This design was run with a modified .lib file in place of the original IHP SG13G2 PDK's. Gate delays, capacitances and power were changed (see the excerpt below), so these are not the results of the original IHP SG13G2. The PDK's .lef, .gds and wire RC files are unchanged.

--- config.mk ---
export PLATFORM = ihp-sg13g2
export DESIGN_NAME = dpd_delay_est
export DESIGN_NICKNAME = d
export VERILOG_FILES = /design/src/rtl/dpd_delay_est.sv
export SDC_FILE = /design/constraint.sdc
export NUM_CORES = 2
export LEC_CHECK = 0
export ABC_AREA = 1
export BUFFER_PORTS_ARGS = -buffer_cell sg13g2_buf_2
export CORE_MARGIN = 18
export CORE_UTILIZATION = 50
export CTS_BUF_LIST = sg13g2_buf_16
export CTS_CLUSTER_DIAMETER = 100
export DETAILED_ROUTE_END_ITERATION = 10
export LIB_FILES = /design/modified/sg13g2_stdcell_typ_1p20V_25C.lib
export PLACE_DENSITY = 0.68
export SYNTH_ARGS = -nofsm -noshare
export SYNTH_HDL_FRONTEND = slang
export SYNTH_SLANG_ARGS = --single-unit
--- constraint.sdc ---
create_clock -name clk -period 2.82 [get_ports clk]
set_input_delay 0.141 -clock clk [delete_from_list [all_inputs] [get_ports clk]]
set_output_delay 0.141 -clock clk [all_outputs]
set_load 0.02 [all_outputs]
--- src/rtl/dpd_delay_est.sv ---
`default_nettype none
// ============================================================================
//  Module      : dpd_delay_est
//  Description : DPD loop-delay estimator. Sign-correlates the feedback
//                signal against a delayed copy of the reference for every
//                candidate lag in parallel, then serially picks the best lag.
//  Revision    : 1.0 - initial release
// ============================================================================
module dpd_delay_est #(
    parameter int MAX_LAG  = 64,
    parameter int N_CORR   = 256,
    parameter int MIN_PEAK = 320
) (
    input  logic                          clk,
    input  logic                          reset,
    input  logic                          start,
    input  logic signed [19:0]            sig_ref_i,
    input  logic signed [19:0]            sig_ref_q,
    input  logic signed [19:0]            sig_fb_i,
    input  logic signed [19:0]            sig_fb_q,
    output logic                          busy,
    output logic                          done,
    output logic [$clog2(MAX_LAG)-1:0]    lag,
    output logic [$clog2(2*N_CORR):0]     peak,
    output logic                          lock
);

    localparam int c_lag_w = $clog2(MAX_LAG);
    localparam int c_acc_w = $clog2(2*N_CORR) + 1;
    localparam int c_cnt_w = $clog2(N_CORR + MAX_LAG);

    localparam logic [c_cnt_w-1:0] c_fill_cnt = c_cnt_w'(MAX_LAG - 2);
    localparam logic [c_cnt_w-1:0] c_acc_cnt  = c_cnt_w'(N_CORR - 1);
    localparam logic [c_lag_w-1:0] c_last_lag = c_lag_w'(MAX_LAG - 1);
    localparam logic [31:0]        c_min_peak = 32'(MIN_PEAK);

    localparam logic [2:0] c_st_idle   = 3'd0;
    localparam logic [2:0] c_st_fill   = 3'd1;
    localparam logic [2:0] c_st_acc    = 3'd2;
    localparam logic [2:0] c_st_search = 3'd3;
    localparam logic [2:0] c_st_done   = 3'd4;

    logic [2:0]         r_state;
    logic [2:0]         w_state_nxt;
    logic [c_cnt_w-1:0] r_cnt;
    logic [c_lag_w-1:0] r_idx;
    logic [c_acc_w-1:0] r_max;
    logic [c_lag_w-1:0] r_max_lag;
    logic [c_acc_w-1:0] w_sel;
    logic [c_acc_w-1:0] w_max_nxt;
    logic [c_lag_w-1:0] w_lag_nxt;
    logic               w_clear;

    // Only the sign bits take part in the correlation.
    logic r_ref_si, r_ref_sq, r_fb_si, r_fb_sq;
    logic w_unused_lsbs;
    assign w_unused_lsbs = ^{sig_ref_i[18:0], sig_ref_q[18:0], sig_fb_i[18:0], sig_fb_q[18:0]};

    always_ff @(posedge clk) begin
        r_ref_si <= sig_ref_i[19];
        r_ref_sq <= sig_ref_q[19];
        r_fb_si  <= sig_fb_i[19];
        r_fb_sq  <= sig_fb_q[19];
    end

    // Entry 0 is the input register itself; r_sr[k] holds ref[n-k-1].
    logic [1:0] r_sr [MAX_LAG-1];
    logic [1:0] w_hist [MAX_LAG];

    always_ff @(posedge clk) begin
        r_sr[0] <= {r_ref_si, r_ref_sq};
        for (int k = 1; k < MAX_LAG - 1; k++) begin
            r_sr[k] <= r_sr[k-1];
        end
    end

    always_comb begin
        w_hist[0] = {r_ref_si, r_ref_sq};
        for (int l = 1; l < MAX_LAG; l++) begin
            w_hist[l] = r_sr[l-1];
        end
    end

    logic [1:0]         w_match [MAX_LAG];
    logic [c_acc_w-1:0] r_acc   [MAX_LAG];

    always_comb begin
        for (int l = 0; l < MAX_LAG; l++) begin
            w_match[l] = {1'b0, ~(w_hist[l][1] ^ r_fb_si)} + {1'b0, ~(w_hist[l][0] ^ r_fb_sq)};
        end
    end

    assign w_clear = (r_state == c_st_idle) && start;

    always_ff @(posedge clk) begin
        for (int l = 0; l < MAX_LAG; l++) begin
            if (w_clear) begin
                r_acc[l] <= '0;
            end else if (r_state == c_st_acc) begin
                r_acc[l] <= r_acc[l] + c_acc_w'(w_match[l]);
            end
        end
    end

    // Strictly-greater update keeps the lowest lag on a tie.
    always_comb begin
        w_sel     = r_acc[r_idx];
        w_max_nxt = r_max;
        w_lag_nxt = r_max_lag;
        if (w_sel > r_max) begin
            w_max_nxt = w_sel;
            w_lag_nxt = r_idx;
        end
    end

    always_ff @(posedge clk) begin
        if (reset) begin
            r_state <= c_st_idle;
        end else begin
            r_state <= w_state_nxt;
        end
    end

    always_comb begin
        w_state_nxt = r_state;
        busy        = 1'b0;
        done        = 1'b0;
        case (r_state)
            c_st_idle: begin
                if (start) begin
                    w_state_nxt = c_st_fill;
                end
            end
            c_st_fill: begin
                busy = 1'b1;
                if (r_cnt == '0) begin
                    w_state_nxt = c_st_acc;
                end
            end
            c_st_acc: begin
                busy = 1'b1;
                if (r_cnt == '0) begin
                    w_state_nxt = c_st_search;
                end
            end
            c_st_search: begin
                busy = 1'b1;
                if (r_idx == c_last_lag) begin
                    w_state_nxt = c_st_done;
                end
            end
            c_st_done: begin
                done        = 1'b1;
                w_state_nxt = c_st_idle;
            end
            default: begin
                w_state_nxt = c_st_idle;
            end
        endcase
    end

    // Results are loaded on the last search edge so they are valid with done.
    always_ff @(posedge clk) begin
        if (reset) begin
            r_cnt     <= '0;
            r_idx     <= '0;
            r_max     <= '0;
            r_max_lag <= '0;
            lag       <= '0;
            peak      <= '0;
            lock      <= 1'b0;
        end else begin
            case (r_state)
                c_st_idle: begin
                    if (start) begin
                        r_cnt <= c_fill_cnt;
                    end
                end
                c_st_fill: begin
                    r_cnt <= (r_cnt == '0) ? c_acc_cnt : r_cnt - c_cnt_w'(1);
                end
                c_st_acc: begin
                    r_cnt     <= r_cnt - c_cnt_w'(1);
                    r_idx     <= '0;
                    r_max     <= '0;
                    r_max_lag <= '0;
                end
                c_st_search: begin
                    r_idx     <= r_idx + c_lag_w'(1);
                    r_max     <= w_max_nxt;
                    r_max_lag <= w_lag_nxt;
                    if (r_idx == c_last_lag) begin
                        lag  <= w_lag_nxt;
                        peak <= w_max_nxt;
                        lock <= (32'(w_max_nxt) >= c_min_peak);
                    end
                end
                default: begin
                end
            endcase
        end
    end

endmodule
`default_nettype wire
--- ihp-sg13g2_excerpts/config.mk ---
# Excerpt of ihp-sg13g2/config.mk
# A value set with ?= is a default, which the design's own settings replace.
export DONT_USE_CELLS += \
sg13g2_lgcp_1 \
sg13g2_sighold \
sg13g2_slgcp_1 \
sg13g2_dfrbp_2
export CORE_MARGIN ?= 17.5
export PLACE_DENSITY ?= 0.65
export MIN_ROUTING_LAYER    ?= Metal2
export MAX_ROUTING_LAYER    ?= Metal5
--- ihp-sg13g2_excerpts/tech.lef ---
# Excerpt of ihp-sg13g2/lef/sg13g2_tech.lef
LAYER Metal1
  TYPE ROUTING ;
  DIRECTION HORIZONTAL ;
  PITCH 0.42 ;
  WIDTH 0.16 ;
END Metal1
LAYER Metal2
  TYPE ROUTING ;
  DIRECTION VERTICAL ;
  PITCH 0.48 ;
  WIDTH 0.20 ;
END Metal2
LAYER Metal3
  TYPE ROUTING ;
  DIRECTION HORIZONTAL ;
  PITCH 0.42 ;
  WIDTH 0.20 ;
END Metal3
LAYER Metal4
  TYPE ROUTING ;
  DIRECTION VERTICAL ;
  PITCH 0.48 ;
  WIDTH 0.20 ;
END Metal4
LAYER Metal5
  TYPE ROUTING ;
  DIRECTION HORIZONTAL ;
  PITCH 0.42 ;
  WIDTH 0.20 ;
END Metal5
# Excerpt of ihp-sg13g2/lef/sg13g2_stdcell.lef
SITE CoreSite
  CLASS CORE ;
  SIZE 0.48 BY 3.78 ;
END CoreSite
--- ihp-sg13g2_excerpts/setRC.tcl ---
# Excerpt of ihp-sg13g2/setRC.tcl
# Resistance in kohm and capacitance in pF, per um of wire. Final timing uses extracted values instead.
set_layer_rc -layer Metal2 -resistance 2.53519E-03 -capacitance 1.69121E-04
set_layer_rc -layer Metal3 -resistance 1.54329E-03 -capacitance 1.82832E-04
set_layer_rc -layer Metal4 -resistance 6.31424E-04 -capacitance 1.66454E-04
set_layer_rc -layer Metal5 -resistance 6.84051E-04 -capacitance 8.57431E-05
set_wire_rc -signal -resistance 2.07259E-03 -capacitance 1.73072E-04
set_wire_rc -clock -resistance 2.48603E-03 -capacitance 1.44812E-04
--- ihp-sg13g2_excerpts/modified/cells.lib ---
/* modified .lib (not the original values) */
/* An excerpt, not the whole library; the values are the modified ones that the flow read. It holds,
   for a selection of cell families, the type with the most instances after synthesis. Some cells of
   the worst setup path after synthesis are included. Some of that path's arcs have their delay
   table, with only the index points near the path's slews and loads. The other tables are samples,
   cut to their first index points. Everything else is left out. */
/* /design/modified/sg13g2_stdcell_typ_1p20V_25C.lib (modified) */
library (sg13g2_stdcell_typ_1p20V_25C) {
  delay_model : table_lookup;
  capacitive_load_unit (1,pf);
  leakage_power_unit : "1pW";
  time_unit : "1ns";
  voltage_unit : "1V";
  input_threshold_pct_fall : 50;
  input_threshold_pct_rise : 50;
  nom_voltage : 1.2;
  output_threshold_pct_fall : 50;
  output_threshold_pct_rise : 50;
  slew_lower_threshold_pct_fall : 20;
  slew_lower_threshold_pct_rise : 20;
  slew_upper_threshold_pct_fall : 80;
  slew_upper_threshold_pct_rise : 80;
  power_lut_template (POWER_7x7ds1) {
    variable_1 : input_transition_time;
    variable_2 : total_output_net_capacitance;
  }
  lu_table_template (TIMING_DELAY_7x7ds1) {
    variable_1 : input_net_transition;
    variable_2 : total_output_net_capacitance;
  }
  power_lut_template (passive_POWER_7x1ds1) {
    variable_1 : input_transition_time;
  }
  cell (sg13g2_a21oi_1) {
    area : 9.072;
    cell_leakage_power : 66.3967;
    pin (Y) {
      direction : "output";
      function : "!((A1*A2)+B1)";
      timing () {
        related_pin : "A1";
        timing_sense : negative_unate;
        timing_type : combinational;
        cell_rise (TIMING_DELAY_7x7ds1) {
          index_1 ("0.0186, 0.0966, 0.174");
          index_2 ("0.001, 0.0234, 0.039");
          values ( \
            "0.0525394, 0.200147, 0.300984", \
            "0.0813655, 0.236501, 0.337813", \
            "0.097145, 0.267066, 0.369667" \
          );
        }
      }
    }
    pin (A1) {
      direction : "input";
      capacitance : 0.00301392;
      rise_capacitance : 0.00298592;
      fall_capacitance : 0.00304192;
    }
    pin (A2) {
      direction : "input";
      capacitance : 0.00304949;
      rise_capacitance : 0.00309582;
      fall_capacitance : 0.00300316;
    }
    pin (B1) {
      direction : "input";
      capacitance : 0.00287829;
      rise_capacitance : 0.0029488;
      fall_capacitance : 0.00280779;
    }
  }
  cell (sg13g2_and3_1) {
    area : 12.7008;
    cell_leakage_power : 117.33;
    pin (X) {
      direction : "output";
      function : "(A*B*C)";
      timing () {
        related_pin : "A";
        timing_sense : positive_unate;
        timing_type : combinational;
        cell_rise (TIMING_DELAY_7x7ds1) {
          index_1 ("0.0186, 0.0966, 0.174");
          index_2 ("0.001, 0.0234, 0.039");
          values ( \
            "0.0845064, 0.155578, 0.196903", \
            "0.114398, 0.185949, 0.227545", \
            "0.136158, 0.209152, 0.250768" \
          );
        }
      }
    }
    pin (A) {
      direction : "input";
      capacitance : 0.00190179;
      rise_capacitance : 0.00189645;
      fall_capacitance : 0.00190712;
    }
    pin (B) {
      direction : "input";
      capacitance : 0.00188581;
      rise_capacitance : 0.0019174;
      fall_capacitance : 0.00185422;
    }
    pin (C) {
      direction : "input";
      capacitance : 0.00189186;
      rise_capacitance : 0.00193246;
      fall_capacitance : 0.00185126;
    }
  }
  cell (sg13g2_buf_1) {
    area : 7.2576;
    cell_leakage_power : 126.865;
    pin (X) {
      direction : "output";
      function : "A";
    }
    pin (A) {
      direction : "input";
      capacitance : 0.00174281;
      rise_capacitance : 0.0017654;
      fall_capacitance : 0.00172022;
    }
  }
  cell (sg13g2_buf_16) {
    area : 45.36;
    pin (X) {
      direction : "output";
      function : "A";
      timing () {
        related_pin : "A";
        timing_sense : positive_unate;
        timing_type : combinational;
        cell_fall (TIMING_DELAY_7x7ds1) {
          index_1 ("0.0186, 0.0966, 0.174");
          index_2 ("0.001, 0.3744");
          values ( \
            "0.0561794, 0.115308", \
            "0.0891397, 0.14942", \
            "0.111024, 0.173122" \
          );
        }
      }
    }
    pin (A) {
      direction : "input";
      capacitance : 0.0131284;
      rise_capacitance : 0.0133486;
      fall_capacitance : 0.0129083;
    }
  }
  cell (sg13g2_dfrbpq_1) {
    area : 48.9888;
    cell_leakage_power : 597.304;
    pin (Q) {
      direction : "output";
      function : "IQ";
      timing () {
        related_pin : "CLK";
        timing_sense : non_unate;
        timing_type : rising_edge;
        cell_rise (TIMING_DELAY_7x7ds1) {
          index_1 ("0.0186, 0.0966");
          index_2 ("0.001, 0.0234");
          values ( \
            "0.118797, 0.168383", \
            "0.147351, 0.197374" \
          );
        }
      }
    }
    pin (CLK) {
      direction : "input";
      capacitance : 0.00307434;
      rise_capacitance : 0.00329598;
      fall_capacitance : 0.00281577;
      internal_power () {
        rise_power (passive_POWER_7x1ds1) {
          index_1 ("0.0186, 0.0966");
          values ( \
            "0.00961072, 0.00927463" \
          );
        }
      }
    }
    pin (D) {
      direction : "input";
      capacitance : 0.00157578;
      rise_capacitance : 0.00156458;
      fall_capacitance : 0.00158699;
    }
    pin (RESET_B) {
      direction : "input";
      capacitance : 0.00564619;
      rise_capacitance : 0.00565721;
      fall_capacitance : 0.005637;
    }
    ff (IQ,IQN) {
      clear : "RESET_B'";
      clocked_on : "CLK";
      next_state : "D";
    }
  }
  cell (sg13g2_inv_1) {
    area : 5.4432;
    cell_leakage_power : 41.5821;
    pin (Y) {
      direction : "output";
      function : "!(A)";
    }
    pin (A) {
      direction : "input";
      capacitance : 0.00252336;
      rise_capacitance : 0.0025689;
      fall_capacitance : 0.00247782;
    }
  }
  cell (sg13g2_inv_4) {
    area : 10.8864;
    pin (Y) {
      direction : "output";
      function : "!(A)";
      timing () {
        related_pin : "A";
        timing_sense : negative_unate;
        timing_type : combinational;
        cell_fall (TIMING_DELAY_7x7ds1) {
          index_1 ("0.0186, 0.0966");
          index_2 ("0.001, 0.0936");
          values ( \
            "0.0107346, 0.0475954", \
            "0.021107, 0.0776668" \
          );
        }
      }
    }
    pin (A) {
      direction : "input";
      capacitance : 0.00987457;
      rise_capacitance : 0.0100516;
      fall_capacitance : 0.00969742;
    }
  }
  cell (sg13g2_nand2_1) {
    area : 7.2576;
    cell_leakage_power : 74.746;
    pin (Y) {
      direction : "output";
      function : "!(A*B)";
      timing () {
        related_pin : "A";
        timing_sense : negative_unate;
        timing_type : combinational;
        cell_rise (TIMING_DELAY_7x7ds1) {
          index_1 ("0.0186, 0.0966");
          index_2 ("0.001, 0.0234");
          values ( \
            "0.0258985, 0.0990207", \
            "0.0498244, 0.147645" \
          );
        }
      }
    }
    pin (A) {
      direction : "input";
      capacitance : 0.00225103;
      rise_capacitance : 0.00228356;
      fall_capacitance : 0.00221849;
    }
    pin (B) {
      direction : "input";
      capacitance : 0.00232293;
      rise_capacitance : 0.0024149;
      fall_capacitance : 0.00223096;
    }
  }
  cell (sg13g2_nor2_1) {
    area : 7.2576;
    cell_leakage_power : 56.388;
    pin (Y) {
      direction : "output";
      function : "!(A+B)";
      internal_power () {
        related_pin : "B";
        rise_power (POWER_7x7ds1) {
          index_1 ("0.0186, 0.0966, 0.174");
          index_2 ("0.001, 0.0234, 0.039");
          values ( \
            "0.00167468, 0.00198792, 0.0019898", \
            "0.00161214, 0.00179802, 0.00182465", \
            "0.00172767, 0.00178143, 0.00179571" \
          );
        }
      }
    }
    pin (A) {
      direction : "input";
      capacitance : 0.00322312;
      rise_capacitance : 0.00319291;
      fall_capacitance : 0.00325333;
    }
    pin (B) {
      direction : "input";
      capacitance : 0.0030942;
      rise_capacitance : 0.00317234;
      fall_capacitance : 0.00301606;
    }
  }
  cell (sg13g2_nor2b_2) {
    area : 12.7008;
    pin (Y) {
      direction : "output";
      function : "!(A+!B_N)";
      timing () {
        related_pin : "A";
        timing_sense : negative_unate;
        timing_type : combinational;
        cell_fall (TIMING_DELAY_7x7ds1) {
          index_1 ("0.0186, 0.0966, 0.174");
          index_2 ("0.001, 0.0468");
          values ( \
            "0.0154402, 0.0586832", \
            "0.0302575, 0.0942572", \
            "0.0380544, 0.121009" \
          );
        }
      }
    }
    pin (A) {
      direction : "input";
      capacitance : 0.00601195;
      rise_capacitance : 0.00617766;
      fall_capacitance : 0.00584625;
    }
    pin (B_N) {
      direction : "input";
      capacitance : 0.0028413;
      rise_capacitance : 0.00288852;
      fall_capacitance : 0.00279408;
    }
  }
  cell (sg13g2_nor3_1) {
    area : 9.072;
    pin (Y) {
      direction : "output";
      function : "!(A+B+C)";
      timing () {
        related_pin : "B";
        timing_sense : negative_unate;
        timing_type : combinational;
        cell_rise (TIMING_DELAY_7x7ds1) {
          index_1 ("0.0186, 0.0966");
          index_2 ("0.001, 0.0234, 0.039");
          values ( \
            "0.0549232, 0.208027, 0.313335", \
            "0.0742918, 0.230148, 0.33574" \
          );
        }
        cell_fall (TIMING_DELAY_7x7ds1) {
          index_1 ("0.0186, 0.0966, 0.174");
          index_2 ("0.001, 0.0234, 0.039");
          values ( \
            "0.0210674, 0.0591442, 0.0848209", \
            "0.0427583, 0.0950296, 0.122601", \
            "0.0549672, 0.122203, 0.154496" \
          );
        }
      }
    }
    pin (A) {
      direction : "input";
      capacitance : 0.00319164;
      rise_capacitance : 0.00314834;
      fall_capacitance : 0.00323493;
    }
    pin (B) {
      direction : "input";
      capacitance : 0.0032036;
      rise_capacitance : 0.00319341;
      fall_capacitance : 0.00321379;
    }
    pin (C) {
      direction : "input";
      capacitance : 0.00307269;
      rise_capacitance : 0.00315475;
      fall_capacitance : 0.00299062;
    }
  }
  cell (sg13g2_o21ai_1) {
    area : 9.072;
    cell_leakage_power : 121.574;
    pin (Y) {
      direction : "output";
      function : "!((A1+A2)*B1)";
      timing () {
        related_pin : "A2";
        timing_sense : negative_unate;
        timing_type : combinational;
        cell_fall (TIMING_DELAY_7x7ds1) {
          index_1 ("0.0186, 0.0966, 0.174");
          index_2 ("0.001, 0.0234");
          values ( \
            "0.026346, 0.0895609", \
            "0.041919, 0.113056", \
            "0.0504318, 0.132427" \
          );
        }
      }
      internal_power () {
        related_pin : "B1";
        rise_power (POWER_7x7ds1) {
          index_1 ("0.0186, 0.0966, 0.174");
          index_2 ("0.001, 0.0234");
          values ( \
            "0.00207137, 0.00269951", \
            "0.00188378, 0.00241082", \
            "0.00206514, 0.0022339" \
          );
        }
      }
    }
    pin (A1) {
      direction : "input";
      capacitance : 0.00367499;
      rise_capacitance : 0.00377596;
      fall_capacitance : 0.00357402;
    }
    pin (A2) {
      direction : "input";
      capacitance : 0.00364125;
      rise_capacitance : 0.00384502;
      fall_capacitance : 0.00343749;
    }
    pin (B1) {
      direction : "input";
      capacitance : 0.0034985;
      rise_capacitance : 0.00359659;
      fall_capacitance : 0.00340041;
    }
  }
  cell (sg13g2_or2_1) {
    area : 9.072;
    cell_leakage_power : 66.6391;
    pin (X) {
      direction : "output";
      function : "(A+B)";
      timing () {
        related_pin : "A";
        timing_sense : positive_unate;
        timing_type : combinational;
        cell_rise (TIMING_DELAY_7x7ds1) {
          index_1 ("0.0186, 0.0966");
          index_2 ("0.001, 0.0234");
          values ( \
            "0.0417114, 0.0905323", \
            "0.0692125, 0.118421" \
          );
        }
      }
    }
    pin (A) {
      direction : "input";
      capacitance : 0.00187625;
      rise_capacitance : 0.00186907;
      fall_capacitance : 0.00188342;
    }
    pin (B) {
      direction : "input";
      capacitance : 0.00174581;
      rise_capacitance : 0.00178521;
      fall_capacitance : 0.00170641;
    }
  }
  cell (sg13g2_tiehi) {
    area : 7.2576;
    cell_leakage_power : 62.1307;
    pin (L_HI) {
      direction : "output";
      function : "1";
    }
  }
  cell (sg13g2_xor2_1) {
    area : 14.5152;
    cell_leakage_power : 197.754;
    pin (X) {
      direction : "output";
      function : "(A^B)";
      timing () {
        related_pin : "A";
        timing_sense : non_unate;
        timing_type : combinational;
        cell_rise (TIMING_DELAY_7x7ds1) {
          index_1 ("0.0186, 0.0966, 0.174");
          index_2 ("0.001, 0.0234");
          values ( \
            "0.0440446, 0.143", \
            "0.0655047, 0.167825", \
            "0.0786375, 0.188723" \
          );
        }
      }
    }
    pin (A) {
      direction : "input";
      capacitance : 0.00591763;
      rise_capacitance : 0.00598806;
      fall_capacitance : 0.00584719;
    }
    pin (B) {
      direction : "input";
      capacitance : 0.00528968;
      rise_capacitance : 0.00537327;
      fall_capacitance : 0.00520608;
    }
  }
}
# results with the modified .lib
# The excerpt's cells in the synthesized netlist
[synth_cells_by_type]
columns = ["lib_cell", "n", "total_area_um2"]
rows = [
  ["o21ai_1", 952, 8636.5],
  ["dfrbpq_1", 827, 40513.7],
  ["nor2_1", 736, 5341.6],
  ["inv_1", 539, 2933.9],
  ["nand2_1", 468, 3396.6],
  ["nor3_1", 365, 3311.3],
  ["a21oi_1", 361, 3275.0],
  ["buf_1", 273, 1981.3],
  ["xor2_1", 177, 2569.2],
  ["buf_16", 38, 1723.7],
  ["nor2b_2", 19, 241.3],
  ["and3_1", 14, 177.8],
  ["inv_4", 2, 21.8],
  ["or2_1", 2, 18.1],
  ["tiehi", 1, 7.3],
  ["other types (20)", 1018, 11876.9],
  ["total", 5792, 86026.0],
]

# Cell delays on the worst setup path before layout
# Ideal clock, no wire load.
[synth_launch]
path_type = "register to register"
launch_clk_at_ns = 0.0000
[synth_path_arcs]
columns = ["lib_cell", "pins", "edges", "input_transition_ns", "output_load_pF", "arc_delay_ns"]
rows = [
  ["dfrbpq_1", "CLK to Q", "rise to rise", 0.0000, 0.0134, 0.1393],
  ["buf_16", "A to X", "rise to rise", 0.0491, 0.0436, 0.0704],
  ["inv_4", "A to Y", "rise to fall", 0.0233, 0.0129, 0.0162],
  ["buf_16", "A to X", "fall to fall", 0.0112, 0.0581, 0.0621],
  ["buf_16", "A to X", "fall to fall", 0.0236, 0.0738, 0.0698],
  ["buf_16", "A to X", "fall to fall", 0.0265, 0.0492, 0.0672],
  ["buf_16", "A to X", "fall to fall", 0.0226, 0.0324, 0.0628],
  ["o21ai_1", "A2 to Y", "fall to rise", 0.0197, 0.0038, 0.0529],
  ["o21ai_1", "A2 to Y", "rise to fall", 0.0507, 0.0058, 0.0472],
  ["nor2b_2", "A to Y", "fall to rise", 0.0374, 0.0032, 0.0326],
  ["nor3_1", "B to Y", "rise to fall", 0.0269, 0.0032, 0.0273],
  ["nor3_1", "B to Y", "fall to rise", 0.0365, 0.0061, 0.0944],
  ["(+4 left out)", "n/a", "n/a", "n/a", "n/a", "n/a"],
  ["nor2b_2", "B_N to Y", "rise to rise", 0.0298, 0.0049, 0.0735],
  ["nor2b_1", "B_N to Y", "rise to rise", 0.0344, 0.0062, 0.0840],
  ["nor2b_2", "A to Y", "rise to fall", 0.0536, 0.0058, 0.0276],
  ["nor2b_2", "A to Y", "fall to rise", 0.0208, 0.0062, 0.0360],
  ["nor2b_2", "A to Y", "rise to fall", 0.0345, 0.0148, 0.0328],
  ["nor2b_2", "A to Y", "fall to rise", 0.0312, 0.0067, 0.0395],
  ["buf_8", "A to X", "rise to rise", 0.0367, 0.0582, 0.0775],
  ["buf_16", "A to X", "rise to rise", 0.0380, 0.0610, 0.0688],
  ["nor2_2", "B to Y", "rise to fall", 0.0266, 0.0097, 0.0256],
  ["nor3_2", "B to Y", "fall to rise", 0.0238, 0.0061, 0.0686],
  ["nor2_2", "B to Y", "rise to fall", 0.0636, 0.0058, 0.0301],
  ["nor2_2", "B to Y", "fall to rise", 0.0218, 0.0016, 0.0259],
]
[synth_capture]
t_arrival_ns = 1.4886
required_ns = 2.7302
path_slack_ns = 1.2416

# results with the modified .lib
==> impl_metrics.env <==
export IMPL_wl_metal2_um=84900
export IMPL_slew_headroom_pct=86.4
export IMPL_maxSlewViolCount=0
export IMPL_root_buffer="buf_16"
export IMPL_crit_path_end_kind="flip-flop"
export IMPL_grt_max_degree=17
export IMPL_wl_metal3_um=67300
export IMPL_dieHeight_um=451
export IMPL_period_minus_slack_ns=2.51
export IMPL_syn_area_um2=86000
export IMPL_metal2_usage_pct=24.7
export IMPL_initial_core_util_pct=50.4
export IMPL_num_rows=109
export IMPL_drive_gt1_share_pct=9.75
export IMPL_drv_cap=0
export IMPL_cp_slowest_stage_delay_ns=0.22
export IMPL_coreArea_um2=171000
export IMPL_clock_skew_final_ns=0.0174
export IMPL_synth_common_cells="o21ai_1 (952), dfrbpq_1 (827), nor2_1 (736), inv_1 (539), nand2_1 (468)"
export IMPL_layout_worst_path_cycle_share_pct=89.1
export IMPL_use_metal3_pct=15.8
export IMPL_wl_um=157000
export IMPL_crit_path_cell_trace="buf_1 -> buf_1 -> buf_1 -> buf_1 -> o21ai_1 -> a21oi_1 -> nor3_1 -> nor3_1 -> nor3_1 -> nor3_2 -> nor3_2 -> nor2_1 -> nand2_1 -> nor2_2 -> nor2b_2 -> nor2b_2 -> nor2b_2 -> buf_1 -> nor2_2 -> nor2_2 -> a21oi_1 -> nor2_1"
export IMPL_power_density_nw_per_um2=350
export IMPL_clk_pin_slew_ns=0.02
export IMPL_viasPerCell=5.57
export IMPL_tapCellCount=0
export IMPL_cts_resized=0
export IMPL_cts_num_sinks=827
export IMPL_peakVddDrop_mv=10.4
export IMPL_slowest_stage="buf_1"
export IMPL_synth_most_common_cell="o21ai_1"
export IMPL_synth_ff_type="dfrbpq_1"
export IMPL_ys_types=35
export IMPL_rsz0062_at_grt="no"
export IMPL_diodes=0
export IMPL_firstDrtPassIters=5
export IMPL_drtAntennaViolNets=0
export IMPL_required_ns=3.02
export IMPL_cts_tree="done"
export IMPL_antenna_found_initial=0
export IMPL_crit_type="reg2reg"
export IMPL_wl_metal4_um=4440
export IMPL_crit_path_start_kind="flip-flop"
export IMPL_nets=6791
export IMPL_dr_first_iter_drc_count=1847
export IMPL_place_gp_congestion=0.439
export IMPL_area_growth_pct=10.1
export IMPL_synth_warnings=2
export IMPL_drc_errors=0
export IMPL_dp_hpwl_um=122000
export IMPL_hold_depth=0
export IMPL_critPathArrivalTime_ns=2.71
export IMPL_grt_pass1_wl_um=246000
export IMPL_finalPower_uw=33200
export IMPL_violations="max-fanout violations"
export IMPL_setup_viol=0
export IMPL_cts_htree_levels=4
export IMPL_grt_busiest_layer="Metal2"
export IMPL_port_buffers=25
export IMPL_status="finished, violations left"
export IMPL_hold_class="reg2reg"
export IMPL_cp_common_cell="buf_1"
export IMPL_fillers=9479
export IMPL_clk_latency_ns=0.29
export IMPL_yosysTopAreaCell="dfrbpq_1"
export IMPL_synth_avg_cell_area_um2=14.9
export IMPL_use_metal4_pct=0.106
export IMPL_syn_inst=5792
export IMPL_cts_buffers=121
export IMPL_routedWlPerCell_um=23.3
export IMPL_synth_area_leaders="dfrbpq_1 (47%), o21ai_1 (10%), nor2_1 (6.2%)"
export IMPL_yosys_register_bits=827
export IMPL_p_leak_uw=5.49
export IMPL_max_slew_worst_pin_slew_ns=0.340
export IMPL_timing_fmax_ghz=0.398
export IMPL_drv_fanout=1
export IMPL_cts_buffer_depth=3
export IMPL_r2r_cells=22
export IMPL_grt_usage_pct=9.95
export IMPL_synth_top_area_share_pct=47.1
export IMPL_die_x_um=451
export IMPL_grt_pass1_vias=37300
export IMPL_dieArea_um2=203000
export IMPL_synth_seq_area_share_pct=47.1
export IMPL_fin_setup_tns_ns=0
export IMPL_finalHoldViolations=0
export IMPL_pin_count=102
export IMPL_cp_max_fo=8
export IMPL_vias=37400
export IMPL_overflow=0
-- state kept, by name, indices dropped and copies added (netlist names), 3 cells and up, named ones only --
name and flops:
r_acc 640, r_sr 126, r_state 3, r_max 10, r_max_lag 6, lag 6, peak 10, r_idx 6
r_cnt 9
-- worst paths after layout --
check                                         start                     to  slack [ns]
worst max register to register            flip-flop  r_max[6]$_SDFFE_PP0P_        0.31
worst min register to register  r_sr[1][23]$_DFF_P_    r_sr[1][25]$_DFF_P_        0.15
worst min-delay path            r_sr[1][23]$_DFF_P_    r_sr[1][25]$_DFF_P_        0.15
worst max-delay path                      flip-flop  r_max[6]$_SDFFE_PP0P_        0.31
-- metrics by stage --
stage	setup slack [ns]	hold slack (ns)	area (µm²)	std cells	util, %
2_1_floorplan	1.24	0.151	92000	6618	-
3_3_place_gp	0.311	0.152	88700	6580	52.0
3_5_place_dp	0.303	0.153	88700	6580	52.0
4_1_cts	0.306	0.0696	94700	6715	55.5
5_1_grt	0.0841	0.0865	94700	6715	55.5
6_report	0.307	0.152	94700	6715	55.5
-- timing repair --
item	4_1_cts	5_1_grt
setup buffers	0	0
hold buffers	5	0
hold endpoints to repair	9	0
-- area by class of cell --
| type | instances | area [µm²] | area share (%) |
|---|---|---|---|
| clock buffers | 130 | 5900 | 6.23 |
| inverters | 671 | 3910 | 4.13 |
| multi-input cells | 3795 | 34900 | 36.8 |
| flip-flops and latches | 827 | 40500 | 42.8 |
| tie cells | 827 | 6000 | 6.34 |
| repair buffers | 465 | 3540 | 3.74 |
-- critical path: cells and delay by family (launching register included) --
| kind | cells | cell delay [ns] |
|---|---|---|
| AO/OA/AOI/OAI | 3 | 0.22 |
| flip-flops | 1 | 0.19 |
| buffers and inverters | 5 | 0.96 |
| AND/OR/NAND/NOR | 14 | 1.07 |
-- routing by layer --
| layer | up-vias | share of wire [%] |
|---|---|---|
| Metal3 | 624 | 43 |
| Metal4 | 0 | 2.8 |
| Metal1 | 20100 | - |
| Metal5 | - | 0 |
| Metal2 | 16600 | 54 |
-- power by group --
| group | total (µW) | switching [µW] | internal, µW |
|---|---|---|---|
| Sequential | 15700 | 582 | 15200 |
| Combinational | 6060 | 4210 | 1850 |
| Clock | 11400 | 3380 | 7970 |
-- logic make-up after synthesis --
family / synth area share (%)
buffers and inverters: 12.4
xor gates and xnor gates: 4.96
other: 0.00844
and+or+nand+nor: 21.5
DFF: 47.1
AOI/OAI and AO/OA: 14.1
-- layout by cell type, fill, tap and decap left out, drive strengths merged --
master	n
dfrbpq	827
a21oi	362
a21o	7
nand2b	2
buf	590
and2	7
nand4	14
o21ai	952
xnor2	117
xor2	177
and3	14
nand2	610
inv	671
nand3	76
nand3b	28
or2	2
tiehi	827
a221oi	3
a22oi	5
nor2	873
nor2b	147
nor3	391
nor4	8
dlygate4sd3	5
No activity file was read; power rests on OpenSTA's default activity.
